--- src/rtl/ir_pkg.sv ---
// Shared loader/decoder definitions: FSM state encoding and default IR widths.
// Combinational-free package; no latency or backpressure of its own.
package ir_pkg;

  localparam int IR_DATA_WIDTH = 8;
  localparam int IR_ADDR_WIDTH = 8;

  typedef enum logic [2:0] {
    S_IDLE       = 3'd0,
    S_INIT_RD    = 3'd1,
    S_INIT_WAIT  = 3'd2,
    S_INIT_WR    = 3'd3,
    S_FETCH_RD   = 3'd4,
    S_FETCH_WAIT = 3'd5,
    S_ISSUE      = 3'd6
  } state_t;

endpackage

--- src/rtl/ir_addr_counter.sv ---
// Word counter with clear/increment/last-compare and a wrapping base+count adder.
// Count updates one cycle after inc; addr and last are pure decode of the count.
module ir_addr_counter #(
  parameter int ADDR_WIDTH = 8
) (
  input  logic                  clk,
  input  logic                  rst,
  input  logic                  clr,
  input  logic                  inc,
  input  logic [ADDR_WIDTH-1:0] base,
  input  logic [ADDR_WIDTH-1:0] limit,
  output logic [ADDR_WIDTH-1:0] cnt,
  output logic [ADDR_WIDTH-1:0] addr,
  output logic                  last
);

  always_ff @(posedge clk or posedge rst) begin
    if (rst) begin
      cnt <= '0;
    end else if (clr) begin
      cnt <= '0;
    end else if (inc) begin
      cnt <= cnt + 1'b1;
    end
  end

  assign addr = base + cnt;
  assign last = (cnt == limit);

endmodule

--- src/rtl/ir_loader.sv ---
// Instruction loader: bulk-copies cache words into the IR regfile or fetches opcode+operands.
// 3 cycles/word on a zero-wait cache; waits on cache_rvalid and holds ISSUE until ir_ready.
module ir_loader
  import ir_pkg::*;
#(
  parameter int DATA_WIDTH = IR_DATA_WIDTH,
  parameter int ADDR_WIDTH = IR_ADDR_WIDTH,
  parameter int NUM_PARAMS = 3
) (
  input  logic                             clk,
  input  logic                             rst,
  input  logic                             init,
  input  logic [ADDR_WIDTH-1:0]            init_src,
  input  logic [ADDR_WIDTH-1:0]            init_dst,
  input  logic [ADDR_WIDTH-1:0]            init_len,
  input  logic                             fetch,
  input  logic [ADDR_WIDTH-1:0]            pc,
  output logic                             cache_ren,
  output logic [ADDR_WIDTH-1:0]            cache_addr,
  input  logic [DATA_WIDTH-1:0]            cache_rdata,
  input  logic                             cache_rvalid,
  output logic                             irf_wen,
  output logic [ADDR_WIDTH-1:0]            irf_waddr,
  output logic [DATA_WIDTH-1:0]            irf_wdata,
  output logic                             ir_valid,
  input  logic                             ir_ready,
  output logic [DATA_WIDTH-1:0]            ir_op,
  output logic [NUM_PARAMS*DATA_WIDTH-1:0] ir_params,
  output logic                             busy,
  output logic                             done
);

  state_t                  state, state_nxt;
  logic [ADDR_WIDTH-1:0]   rd_base, wr_base, limit;
  logic [ADDR_WIDTH-1:0]   cnt, cnt_addr, cnt_base;
  logic [DATA_WIDTH-1:0]   wdata;
  logic                    cnt_clr, cnt_inc, cnt_last;

  // One adder serves both address streams: the write base is only selected in INIT_WR.
  assign cnt_base = (state == S_INIT_WR) ? wr_base : rd_base;

  ir_addr_counter #(.ADDR_WIDTH(ADDR_WIDTH)) u_cnt (
    .clk   (clk),
    .rst   (rst),
    .clr   (cnt_clr),
    .inc   (cnt_inc),
    .base  (cnt_base),
    .limit (limit),
    .cnt   (cnt),
    .addr  (cnt_addr),
    .last  (cnt_last)
  );

  always_ff @(posedge clk or posedge rst) begin
    if (rst) begin
      state <= S_IDLE;
    end else begin
      state <= state_nxt;
    end
  end

  always_comb begin
    state_nxt = state;
    cnt_clr   = 1'b0;
    cnt_inc   = 1'b0;
    case (state)
      S_IDLE: begin
        cnt_clr = 1'b1;
        if (init) begin
          if (init_len != '0) state_nxt = S_INIT_RD;
        end else if (fetch) begin
          state_nxt = S_FETCH_RD;
        end
      end
      S_INIT_RD:   state_nxt = S_INIT_WAIT;
      S_INIT_WAIT: if (cache_rvalid) state_nxt = S_INIT_WR;
      S_INIT_WR: begin
        if (cnt_last) begin
          state_nxt = S_IDLE;
        end else begin
          cnt_inc   = 1'b1;
          state_nxt = S_INIT_RD;
        end
      end
      S_FETCH_RD:  state_nxt = S_FETCH_WAIT;
      S_FETCH_WAIT: begin
        if (cache_rvalid) begin
          if (cnt_last) begin
            state_nxt = S_ISSUE;
          end else begin
            cnt_inc   = 1'b1;
            state_nxt = S_FETCH_RD;
          end
        end
      end
      S_ISSUE:     if (ir_ready) state_nxt = S_IDLE;
      default:     state_nxt = S_IDLE;
    endcase
  end

  always_comb begin
    cache_ren  = 1'b0;
    cache_addr = '0;
    irf_wen    = 1'b0;
    irf_waddr  = '0;
    irf_wdata  = '0;
    ir_valid   = 1'b0;
    busy       = (state != S_IDLE);
    case (state)
      S_INIT_RD, S_FETCH_RD: begin
        cache_ren  = 1'b1;
        cache_addr = cnt_addr;
      end
      S_INIT_WR: begin
        irf_wen   = 1'b1;
        irf_waddr = cnt_addr;
        irf_wdata = wdata;
      end
      S_ISSUE:  ir_valid = 1'b1;
      default:  ;
    endcase
  end

  always_ff @(posedge clk or posedge rst) begin
    if (rst) begin
      rd_base   <= '0;
      wr_base   <= '0;
      limit     <= '0;
      wdata     <= '0;
      ir_op     <= '0;
      ir_params <= '0;
      done      <= 1'b0;
    end else begin
      done <= 1'b0;
      case (state)
        S_IDLE: begin
          if (init) begin
            rd_base <= init_src;
            wr_base <= init_dst;
            limit   <= init_len - 1'b1;
            done    <= (init_len == '0);
          end else if (fetch) begin
            rd_base <= pc;
            limit   <= ADDR_WIDTH'(NUM_PARAMS);
          end
        end
        S_INIT_WAIT: if (cache_rvalid) wdata <= cache_rdata;
        S_INIT_WR:   done <= cnt_last;
        S_FETCH_WAIT: begin
          if (cache_rvalid) begin
            if (cnt == '0) ir_op <= cache_rdata;
            for (int k = 0; k < NUM_PARAMS; k++) begin
              if (cnt == ADDR_WIDTH'(k + 1)) ir_params[k*DATA_WIDTH +: DATA_WIDTH] <= cache_rdata;
            end
          end
        end
        S_ISSUE:     done <= ir_ready;
        default:     ;
      endcase
    end
  end

endmodule

--- config.mk ---
export PLATFORM = ihp-sg13g2
export DESIGN_NAME = ir_loader
export DESIGN_NICKNAME = d
export VERILOG_FILES = /design/src/rtl/ir_pkg.sv /design/src/rtl/ir_addr_counter.sv /design/src/rtl/ir_loader.sv
export SDC_FILE = /design/constraint.sdc
export NUM_CORES = 1
export LEC_CHECK = 0
export BUFFER_PORTS_ARGS = -buffer_cell sg13g2_buf_2
export CORE_AREA = 18 18 100 184
export CTS_CLUSTER_DIAMETER = 60
export CTS_CLUSTER_SIZE = 5
export DETAILED_ROUTE_END_ITERATION = 7
export DIE_AREA = 0 0 118 202
export PLACE_DENSITY_LB_ADDON = 0.15
export SLEW_MARGIN = 20
export SYNTH_ARGS = -nofsm -noshare
export SYNTH_HDL_FRONTEND = slang
export SYNTH_SLANG_ARGS = --single-unit
--- constraint.sdc ---
create_clock -name clk -period 3.9 [get_ports clk]
set_clock_uncertainty 0.1 [all_clocks]
set_input_delay 0.195 -clock clk [delete_from_list [all_inputs] [get_ports clk]]
set_output_delay 0.195 -clock clk [all_outputs]
set_load 0.005 [all_outputs]
==> metrics, run 1 <==
outcome=finished, violations left; failing checks=max-fanout violations; worst min path class=in -> reg; Mapped Area=0.00786 mm²; GRT Residual Overflow=0; RR Startpoint=state[1]$_DFFE_PP0P_; nets=633; Core Footprint=0.0133 mm²; num tapcells=0; worst r2r path cells=4; Critical Path RT=3.61 ns; GRT Util Overall=9.32%; Max Fclk=398 MHz; delay of the slowest critical-path stage=0.34 ns; Remaining DRCs=0; share of cells above drive strength 1=22.2%; Leak=300 nW; Max Cap Violations=0; Rel. slew slack=54.7%; synth warn=1; Util after Layout=72.8%; R2R Setup Slk=1.92 ns; Sink Count=76; row count=43; area leader, netlist=dfrbpq_1; terminus of the critical flop-to-flop path=wdata[0]$_DFFE_PP0P_; delay-heaviest family, CP=simple AND/OR/NAND/NOR gates; Port Buffer Count=106; worst-margin pin slew=1.14 ns; Root Buffer=buf_8; synth unique cells=33; Via density=6.04; Routed WL=15,900 µm; gpl congestion=0.534; crit-path max FO=8; first-pass GRT wire length=24,400 µm; IO Count=107; syn nets=496; Worst EP arrival=2.22 ns; clock transition at the registers of the reported paths=0.03 ns; crit start category=flip-flop; final slew viol count=0; initial cell density of the core=59.3%; TritonRoute pass-1 iters=4; Post-DP HPWL=12,500 µm; antenna viol nets, final=0; share of the yosys chip area belonging to registers=47.3%; Mapped Cells=450; Hold Slack=0.0166 ns; worst-path cell with the longest stage delay=nand3b_1; Power Density=366 mW/mm²; unrepaired setup endpoints after global routing=false; Total Neg Setup Slack=0 ns; Hold Vio Cnt, Final=0; Die Area=0.0238 mm²; Mean Syn Cell Area=17.5 µm²; WS Path Type=reg -> out; htree depth=4; hold endpoint=done$_DFF_PP0_; Final Setup Violations=0; minimum clock period=2.51 ns; Crit. End Element=primary output; period utilization=64.4%; hold path start=ir_ready; post-DR wirelength/cell=27.0 µm; Area Growth Syn to Fin=22.8%; Yosys top cell area share=47.3%; hold depth=3; vias=3,557; First DRT Iteration DRCs=255; vias in the first global route=3,578; initial antenna violation count=0; max-fanout violation count=1; post-CTS resize count=0; largest net degree at the start of global routing=17; Filler cells=594; CTS buffer count=17; clock latency on the worst-skew pair=0.30 ns; Die Width=118 µm; ANT cells=0; post-synthesis register bit count=76; Crit path buffers/inverters=3; Max clock buf depth=2; CTS tree=built; VDD IR max=3.75 mV; Die Y=202 µm; Setup Buffers After CTS=0; ranking of synthesized cells by area=dfrbpq_1 (47%), mux2_1 (14%), nor2_1 (3.6%); crit path cell chain=nand3b_1, buf_1, buf_1, mux2_1, nand2_1, and3_1, nand4_1, and3_2, mux2_1, buf_2
## cell usage in the layout, fill, tap and decap left out
| cell | count |
|---|---|
| buf_2 | 106 |
| dfrbpq_1 | 76 |
| mux2_1 | 60 |
| nor2_1 | 39 |
| buf_1 | 35 |
| nand2_1 | 32 |
| o21ai_1 | 31 |
| a21oi_1 | 25 |
| and2_1 | 20 |
| inv_1 | 18 |
| xnor2_1 | 18 |
| nor2b_1 | 16 |
| xor2_1 | 16 |
| buf_16 | 16 |
| nand3_1 | 11 |
| dlygate4sd3_1 | 11 |
| nor3_1 | 10 |
| nand4_1 | 9 |
| nor4_1 | 8 |
| a22oi_1 | 5 |
| a21o_1 | 4 |
| nor2_2 | 4 |
| and3_1 | 4 |
| and4_1 | 3 |
| nand3b_1 | 2 |
| a221oi_1 | 2 |
| nand2b_1 | 2 |
| inv_2 | 1 |
| nor3_2 | 1 |
| mux2_2 | 1 |
| and3_2 | 1 |
| or3_1 | 1 |
| buf_8 | 1 |
## area by class of cell
class                   count  area [µm²]  area share, %
multi-input cells         325        3690           38.2
clock inverters             4        21.8          0.225
repair buffers            152        1400           14.4
inverters                  15        83.5          0.864
flip-flops and latches     76        3720           38.5
clock buffers              17         749           7.76
## timing repair
item | CTS | global route
setup endpoints to repair | 0 | 0
hold endpoints to repair | 9 | 5
hold buffers | 9 | 2
## registers in the layout, indices dropped and copies added, names as in the netlist
register	flops
ir_params	24
rd_base	8
state	3
limit	8
wdata	8
ir_op	8
wr_base	8
done	1
u_cnt.cnt	8
## power breakdown
group	total (W)	switching (W)	internal, W
combinational	0.00104	0.000532	0.000506
clock	0.000869	0.000253	0.000616
sequential	0.00163	0.000140	0.00149
total	0.00354	0.000925	0.00261
## synthesized netlist by cell type
master / number
a21o_1: 4
a21oi_1: 25
a221oi_1: 2
a22oi_1: 5
and2_1: 20
and3_1: 4
and3_2: 1
and4_1: 3
buf_1: 23
buf_16: 1
buf_2: 4
buf_4: 2
buf_8: 4
dfrbpq_1: 76
inv_1: 14
inv_2: 1
mux2_1: 60
mux2_2: 1
nand2_1: 32
nand2b_1: 2
nand3_1: 11
nand3b_1: 2
nand4_1: 9
nor2_1: 39
nor2_2: 4
nor2b_1: 16
nor3_1: 10
nor3_2: 1
nor4_1: 8
o21ai_1: 31
or3_1: 1
xnor2_1: 18
xor2_1: 16
## metal layers
layer / wire length, µm / vias to the layer above / global-route usage [%] / share of wire, %
Metal4: 484 / 0 / 0.291 / 3.0
Metal1: - / 1876 / - / -
Metal5: 0 / - / 0 / 0
Metal3: 6130 / 69 / 12.4 / 38
Metal2: 9320 / 1612 / 26.3 / 59
## logic make-up after synthesis
family / after synthesis / synth area share [%]
muxes: 61 / 14.1
AOI/OAI and AO/OA: 67 / 8.17
DFF: 76 / 47.3
and+or+nand+nor: 163 / 18.3
xor gates and xnor gates: 34 / 6.28
buffers and inverters: 49 / 5.79
## how the worst max path moves through the flow
stage	endpoint	startpoint	slack, ns	cells after the start
after global placement	cache_addr[5]	state[0]$_DFFE_PP0P_	1.82	9
after detailed placement	irf_waddr[5]	state[0]$_DFFE_PP0P_	1.73	9
after floorplan	done$_DFF_PP0_	rst	2.08	1
after CTS	cache_addr[6]	state[0]$_DFFE_PP0P_	1.41	10
after global routing	irf_waddr[7]	state[0]$_DFFE_PP0P_	1.24	10
final	cache_addr[6]	state[0]$_DFFE_PP0P_	1.39	10
## through the flow
stage          instance area (µm²)  worst slack (ns)  total power, W  cells
2_1_floorplan                 7860              2.08         0.00235    450
3_3_place_gp                  8710              1.82         0.00264    557
3_5_place_dp                  8710              1.73         0.00267    557
4_1_cts                       9630              1.41         0.00356    587
5_1_grt                       9660              1.24         0.00372    589
6_report                      9660              1.39         0.00354    589
## tightest hold or removal path: cells and delay by family
| kind | cells | cell delay, ns |
|---|---|---|
| buffers and inverters | 1 | 0.06 |
| AO/OA/AOI/OAI | 1 | 0.06 |
| AND/OR/NAND/NOR | 1 | 0.04 |
(Power assumes the default switching activity.)
==> run 2: changes to the inputs <==
CORE_AREA = 18 18 104 192   (was 18 18 100 184)
DIE_AREA = 0 0 122 210   (was 0 0 118 202)
clock period = 2.5 ns   (was 3.9 ns; I/O delays follow)
==> metrics, run 2 (synthesized netlist as in run 1, its figures left out) <==
largest net degree at the start of global routing=17; Die Area=0.0256 mm²; first-pass GRT wire length=26,600 µm; Total Neg Setup Slack=0 ns; GRT Residual Overflow=0; initial antenna violation count=0; Max Cap Violations=0; Switching Power=0.00146 W; crit start category=flip-flop; Largest register FFs=24; Sink Count=76; nets=670; Post-DP HPWL=13,000 µm; DP Cell Count=559; Port Buffer Count=106; clock transition at the registers of the reported paths=0.03 ns; terminus of the critical flop-to-flop path=done$_DFF_PP0_; Hold Slack=0.0289 ns; post-DR wirelength/cell=27.4 µm; CTS tree=built; WS Path Type=reg -> out; max-fanout violation count=1; CTS buffer count=17; outcome=finished, violations left; row count=45; GRT Util Overall=9.38%; hold depth=4; htree depth=4; post-CTS resize count=0; Rel. slew slack=75.6%; period utilization=91.7%; Via density=6.06; most common cell after layout, fill and taps aside=buf_2; initial cell density of the core=54.1%; worst min path class=in -> reg; clock network power share=24.3%; Root Buffer=buf_8; Max clock buf depth=2; Core Footprint=0.0145 mm²; Die Width=122 µm; ANT cells=0; final slew viol count=0; TritonRoute pass-1 iters=4; RR Startpoint=state[0]$_DFFE_PP0P_; unrepaired setup endpoints after global routing=false; most frequent cells in the layout=buf_2 (107), dfrbpq_1 (76), mux2_1 (60), dlygate4sd3_1 (45), nor2_1 (39); vias in the first global route=3,788; worst-path cell with the longest stage delay=o21ai_1; minimum clock period=2.29 ns; Int Power=0.00411 W; R2R Setup Slk=0.67 ns; IO Count=107; Die Y=210 µm; VDD IR max=6.94 mV; Remaining DRCs=0; Seq pwr share=45.6%; Hold Vio Cnt, Final=0; Area Growth Syn to Fin=30.2%; hold path start=init; share of cells above drive strength 1=21.1%; Power Density=544 mW/mm²; hold endpoint=state[2]$_DFFE_PP0P_; worst r2r path cells=8; delay of the slowest critical-path stage=0.25 ns; switching share of total power=26.2%; vias=3,793; Final Setup Violations=0; Crit path buffers/inverters=3; antenna viol nets, final=0; combinational share of power=30.1%; failing checks=max-fanout violations; clock latency on the worst-skew pair=0.29 ns; final non-filler cell total=626; crit-path max FO=8; worst-margin pin slew=0.612 ns; First DRT Iteration DRCs=253; Leak=357 nW; Critical Path RT=2.28 ns; delay-heaviest family, CP=simple AND/OR/NAND/NOR gates; crit path cell chain=nand3b_1, buf_1, mux2_1, buf_1, nor2_2, o21ai_1, and4_1, o21ai_1, mux2_1, buf_2; Max Fclk=436 MHz; Biggest register=ir_params; num tapcells=0; Routed WL=17,200 µm; Worst EP arrival=2.07 ns; gpl congestion=0.532; Crit. End Element=primary output
## run 2: tightest hold or removal path, stage by stage
cell,delay [ns]
buf_2,0.09
nor2_1,0.04
a21oi_1,0.08
a21oi_1,0.04
## run 2: worst max-delay path by stage
stage	slack, ns	from	cells after the start	to
final	0.21	state[0]$_DFFE_PP0P_	10	irf_waddr[5]
after global routing	0.05	state[0]$_DFFE_PP0P_	10	irf_waddr[7]
after CTS	0.13	state[0]$_DFFE_PP0P_	10	irf_waddr[7]
after detailed placement	0.46	state[0]$_DFFE_PP0P_	10	irf_waddr[7]
after global placement	0.58	state[0]$_DFFE_PP0P_	10	irf_waddr[6]
after floorplan	0.75	rst	1	done$_DFF_PP0_
## run 2: layer usage
| metal | GRT usage [%] | routed length, µm | vias to the layer above |
|---|---|---|---|
| Metal1 | - | - | 1946 |
| Metal2 | 25.1 | 9300 | 1721 |
| Metal3 | 12.8 | 6760 | 126 |
| Metal4 | 0.677 | 1120 | 0 |
| Metal5 | 0 | 0 | - |
## run 2: final cells by class
type | instances | area, µm²
Sequential cell | 76 | 3720
Fill cell | 646 | 4300
Inverter | 15 | 83.5
Clock buffer | 17 | 749
Timing Repair Buffer | 189 | 1970
Multi-Input combinational cell | 325 | 3690
Clock inverter | 4 | 21.8
## run 2: through the flow
step                total power [W]  area, µm²  utilization (%)  setup slack (ns)
floorplan                   0.00366       7860                -             0.746
global placement            0.00413       8720             60.0             0.583
detailed placement          0.00418       8720             60.0             0.459
CTS                         0.00560      10200             70.4             0.127
global route                0.00587      10200             70.4            0.0473
finish                      0.00557      10200             70.4             0.208
## run 2: power by group through the flow
stage	logic, W	clock network (W)	registers (W)
after global routing	0.00186	0.00142	0.00258
final	0.00168	0.00135	0.00254
after global placement	0.00158	0	0.00255
after detailed placement	0.00162	0	0.00256
after floorplan	0.00118	0	0.00248
after CTS	0.00168	0.00137	0.00255
## run 2: what timing repair did
item	4_1_cts	5_1_grt
hold buffers	45	0
setup buffers	0	1
endpoints found under the setup margin	0	2
endpoints found under the hold margin	65	0
==> run 3: changes to the inputs <==
PLACE_DENSITY = 0.8   (was default)
PLACE_DENSITY_LB_ADDON = default   (was 0.15)
==> metrics, run 3 (synthesized netlist as in run 1, its figures left out) <==
Largest register FFs=24; RR Startpoint=state[1]$_DFFE_PP0P_; DP Cell Count=561; vias in the first global route=3,733; unrepaired setup endpoints after global routing=false; Util after Layout=70.5%; clock transition at the registers of the reported paths=0.03 ns; period utilization=88.6%; Die Area=0.0256 mm²; hold endpoint=limit[3]$_DFFE_PP0P_; Leak=361 nW; Critical Path RT=2.28 ns; crit-path max FO=8; worst min path class=in -> reg; Switching Power=0.00151 W; delay of the slowest critical-path stage=0.26 ns; First DRT Iteration DRCs=250; most common cell after layout, fill and taps aside=buf_2; initial antenna violation count=0; worst-margin pin slew=0.588 ns; antenna viol nets, final=0; row count=45; largest net degree at the start of global routing=17; post-DR wirelength/cell=27.8 µm; worst-path cell with the longest stage delay=dfrbpq_1; combinational share of power=30.7%; Biggest register=ir_params; minimum clock period=2.22 ns; Crit path buffers/inverters=3; Int Power=0.00414 W; Worst EP arrival=1.99 ns; Routed WL=17,400 µm; TritonRoute pass-1 iters=4; Die Width=122 µm; num tapcells=0; vias=3,794; hold depth=4; gpl congestion=0.548; first-pass GRT wire length=26,600 µm; Port Buffer Count=106; Hold Vio Cnt, Final=0; IO Count=107; ANT cells=0; outcome=finished, violations left; clock latency on the worst-skew pair=0.30 ns; switching share of total power=26.7%; initial cell density of the core=54.1%; final slew viol count=0; GRT Residual Overflow=0; Total Neg Setup Slack=0 ns; R2R Setup Slk=0.70 ns; Power Density=551 mW/mm²; nets=671; Via density=6.05; worst r2r path cells=6; Filler cells=623; Seq pwr share=45.0%; WS Path Type=reg -> out; delay-heaviest family, CP=simple AND/OR/NAND/NOR gates; Core Footprint=0.0145 mm²; CTS tree=built; VDD IR max=4.88 mV; htree depth=4; multi-input logic area=0.00369 mm²; Die Y=210 µm; Area Growth Syn to Fin=30.3%; most frequent cells in the layout=buf_2 (107), dfrbpq_1 (76), mux2_1 (60), dlygate4sd3_1 (42), nor2_1 (39); crit start category=flip-flop; share of cells above drive strength 1=21.5%; failing checks=max-fanout violations; Final Setup Violations=0; terminus of the critical flop-to-flop path=done$_DFF_PP0_; Seq. cell area=0.00372 mm²; Root Buffer=buf_8; final non-filler cell total=627; GRT Util Overall=9.32%; Post-DP HPWL=12,800 µm; max-fanout violation count=1; Max Cap Violations=0; clock network power share=24.2%; hold path start=init_len[2]; Max clock buf depth=2; Sink Count=76; Crit. End Element=primary output; post-CTS resize count=0; Max Fclk=451 MHz; crit path cell chain=nand3b_1, buf_4, mux2_1, buf_1, nor2_2, o21ai_1, and4_1, o21ai_1, mux2_1, buf_2; CTS buffer count=17; Rel. slew slack=76.6%; Pwr Total=0.00565 W; Remaining DRCs=0
## run 3: cell types whose count changed in the layout (fill, tap and decap cells not counted)
| cell | previous run | this run |
|---|---|---|
| buf_1 | 37 | 38 |
| buf_4 | 0 | 2 |
| buf_8 | 1 | 2 |
| dlygate4sd3_1 | 45 | 42 |
## run 3: cell type report
type	count	area share [%]
Multi-Input combinational cell	325	36.0
Inverter	15	0.814
Clock inverter	4	0.212
Sequential cell	76	36.3
Timing Repair Buffer	190	19.4
Clock buffer	17	7.31
## run 3: worst max path at each step
stage / startpoint / endpoint / slack [ns] / cells past startpoint
3_3_place_gp: state[0]$_DFFE_PP0P_ / irf_waddr[5] / 0.52 / 9
2_1_floorplan: rst / done$_DFF_PP0_ / 0.75 / 1
3_5_place_dp: state[0]$_DFFE_PP0P_ / cache_addr[6] / 0.41 / 11
5_1_grt: state[0]$_DFFE_PP0P_ / irf_waddr[5] / 0.20 / 10
4_1_cts: state[0]$_DFFE_PP0P_ / irf_waddr[5] / 0.09 / 9
6_report: state[0]$_DFFE_PP0P_ / irf_waddr[5] / 0.28 / 10
## run 3: metal layers
layer	vias up	routed length (µm)	global-route usage [%]
Metal1	1954	-	-
Metal2	1735	10200	26.4
Metal3	105	6540	12.1
Metal4	0	646	0.0174
Metal5	-	0	0
## run 3: what timing repair did
action                                  4_1_cts  5_1_grt
setup buffers                                 0        3
endpoints found under the hold margin        64        0
hold buffers                                 42        0
endpoints found under the setup margin        0        7
## run 3: power groups by stage
stage	clock (W)	combinational [W]	sequential, W
floorplan	0	0.00118	0.00248
global placement	0	0.00159	0.00253
detailed placement	0	0.00164	0.00255
CTS	0.00138	0.00171	0.00254
global route	0.00143	0.00191	0.00258
finish	0.00137	0.00174	0.00254
## run 3: tightest hold or removal path: cells and delay by family
kind	cells	cell delay (ns)
xor+xnor	1	0.07
simple gates	1	0.05
compound gates	1	0.05
buf+inv	1	0.07
## run 3: stage by stage
stage / hold slack [ns] / setup WS [ns] / area [µm²]
after floorplan: 0.0939 / 0.746 / 7860
after global placement: 0.173 / 0.523 / 8760
after detailed placement: 0.183 / 0.409 / 8760
after CTS: 0.00609 / 0.0864 / 10200
after global routing: 0.0240 / 0.196 / 10200
final: 0.0125 / 0.285 / 10200
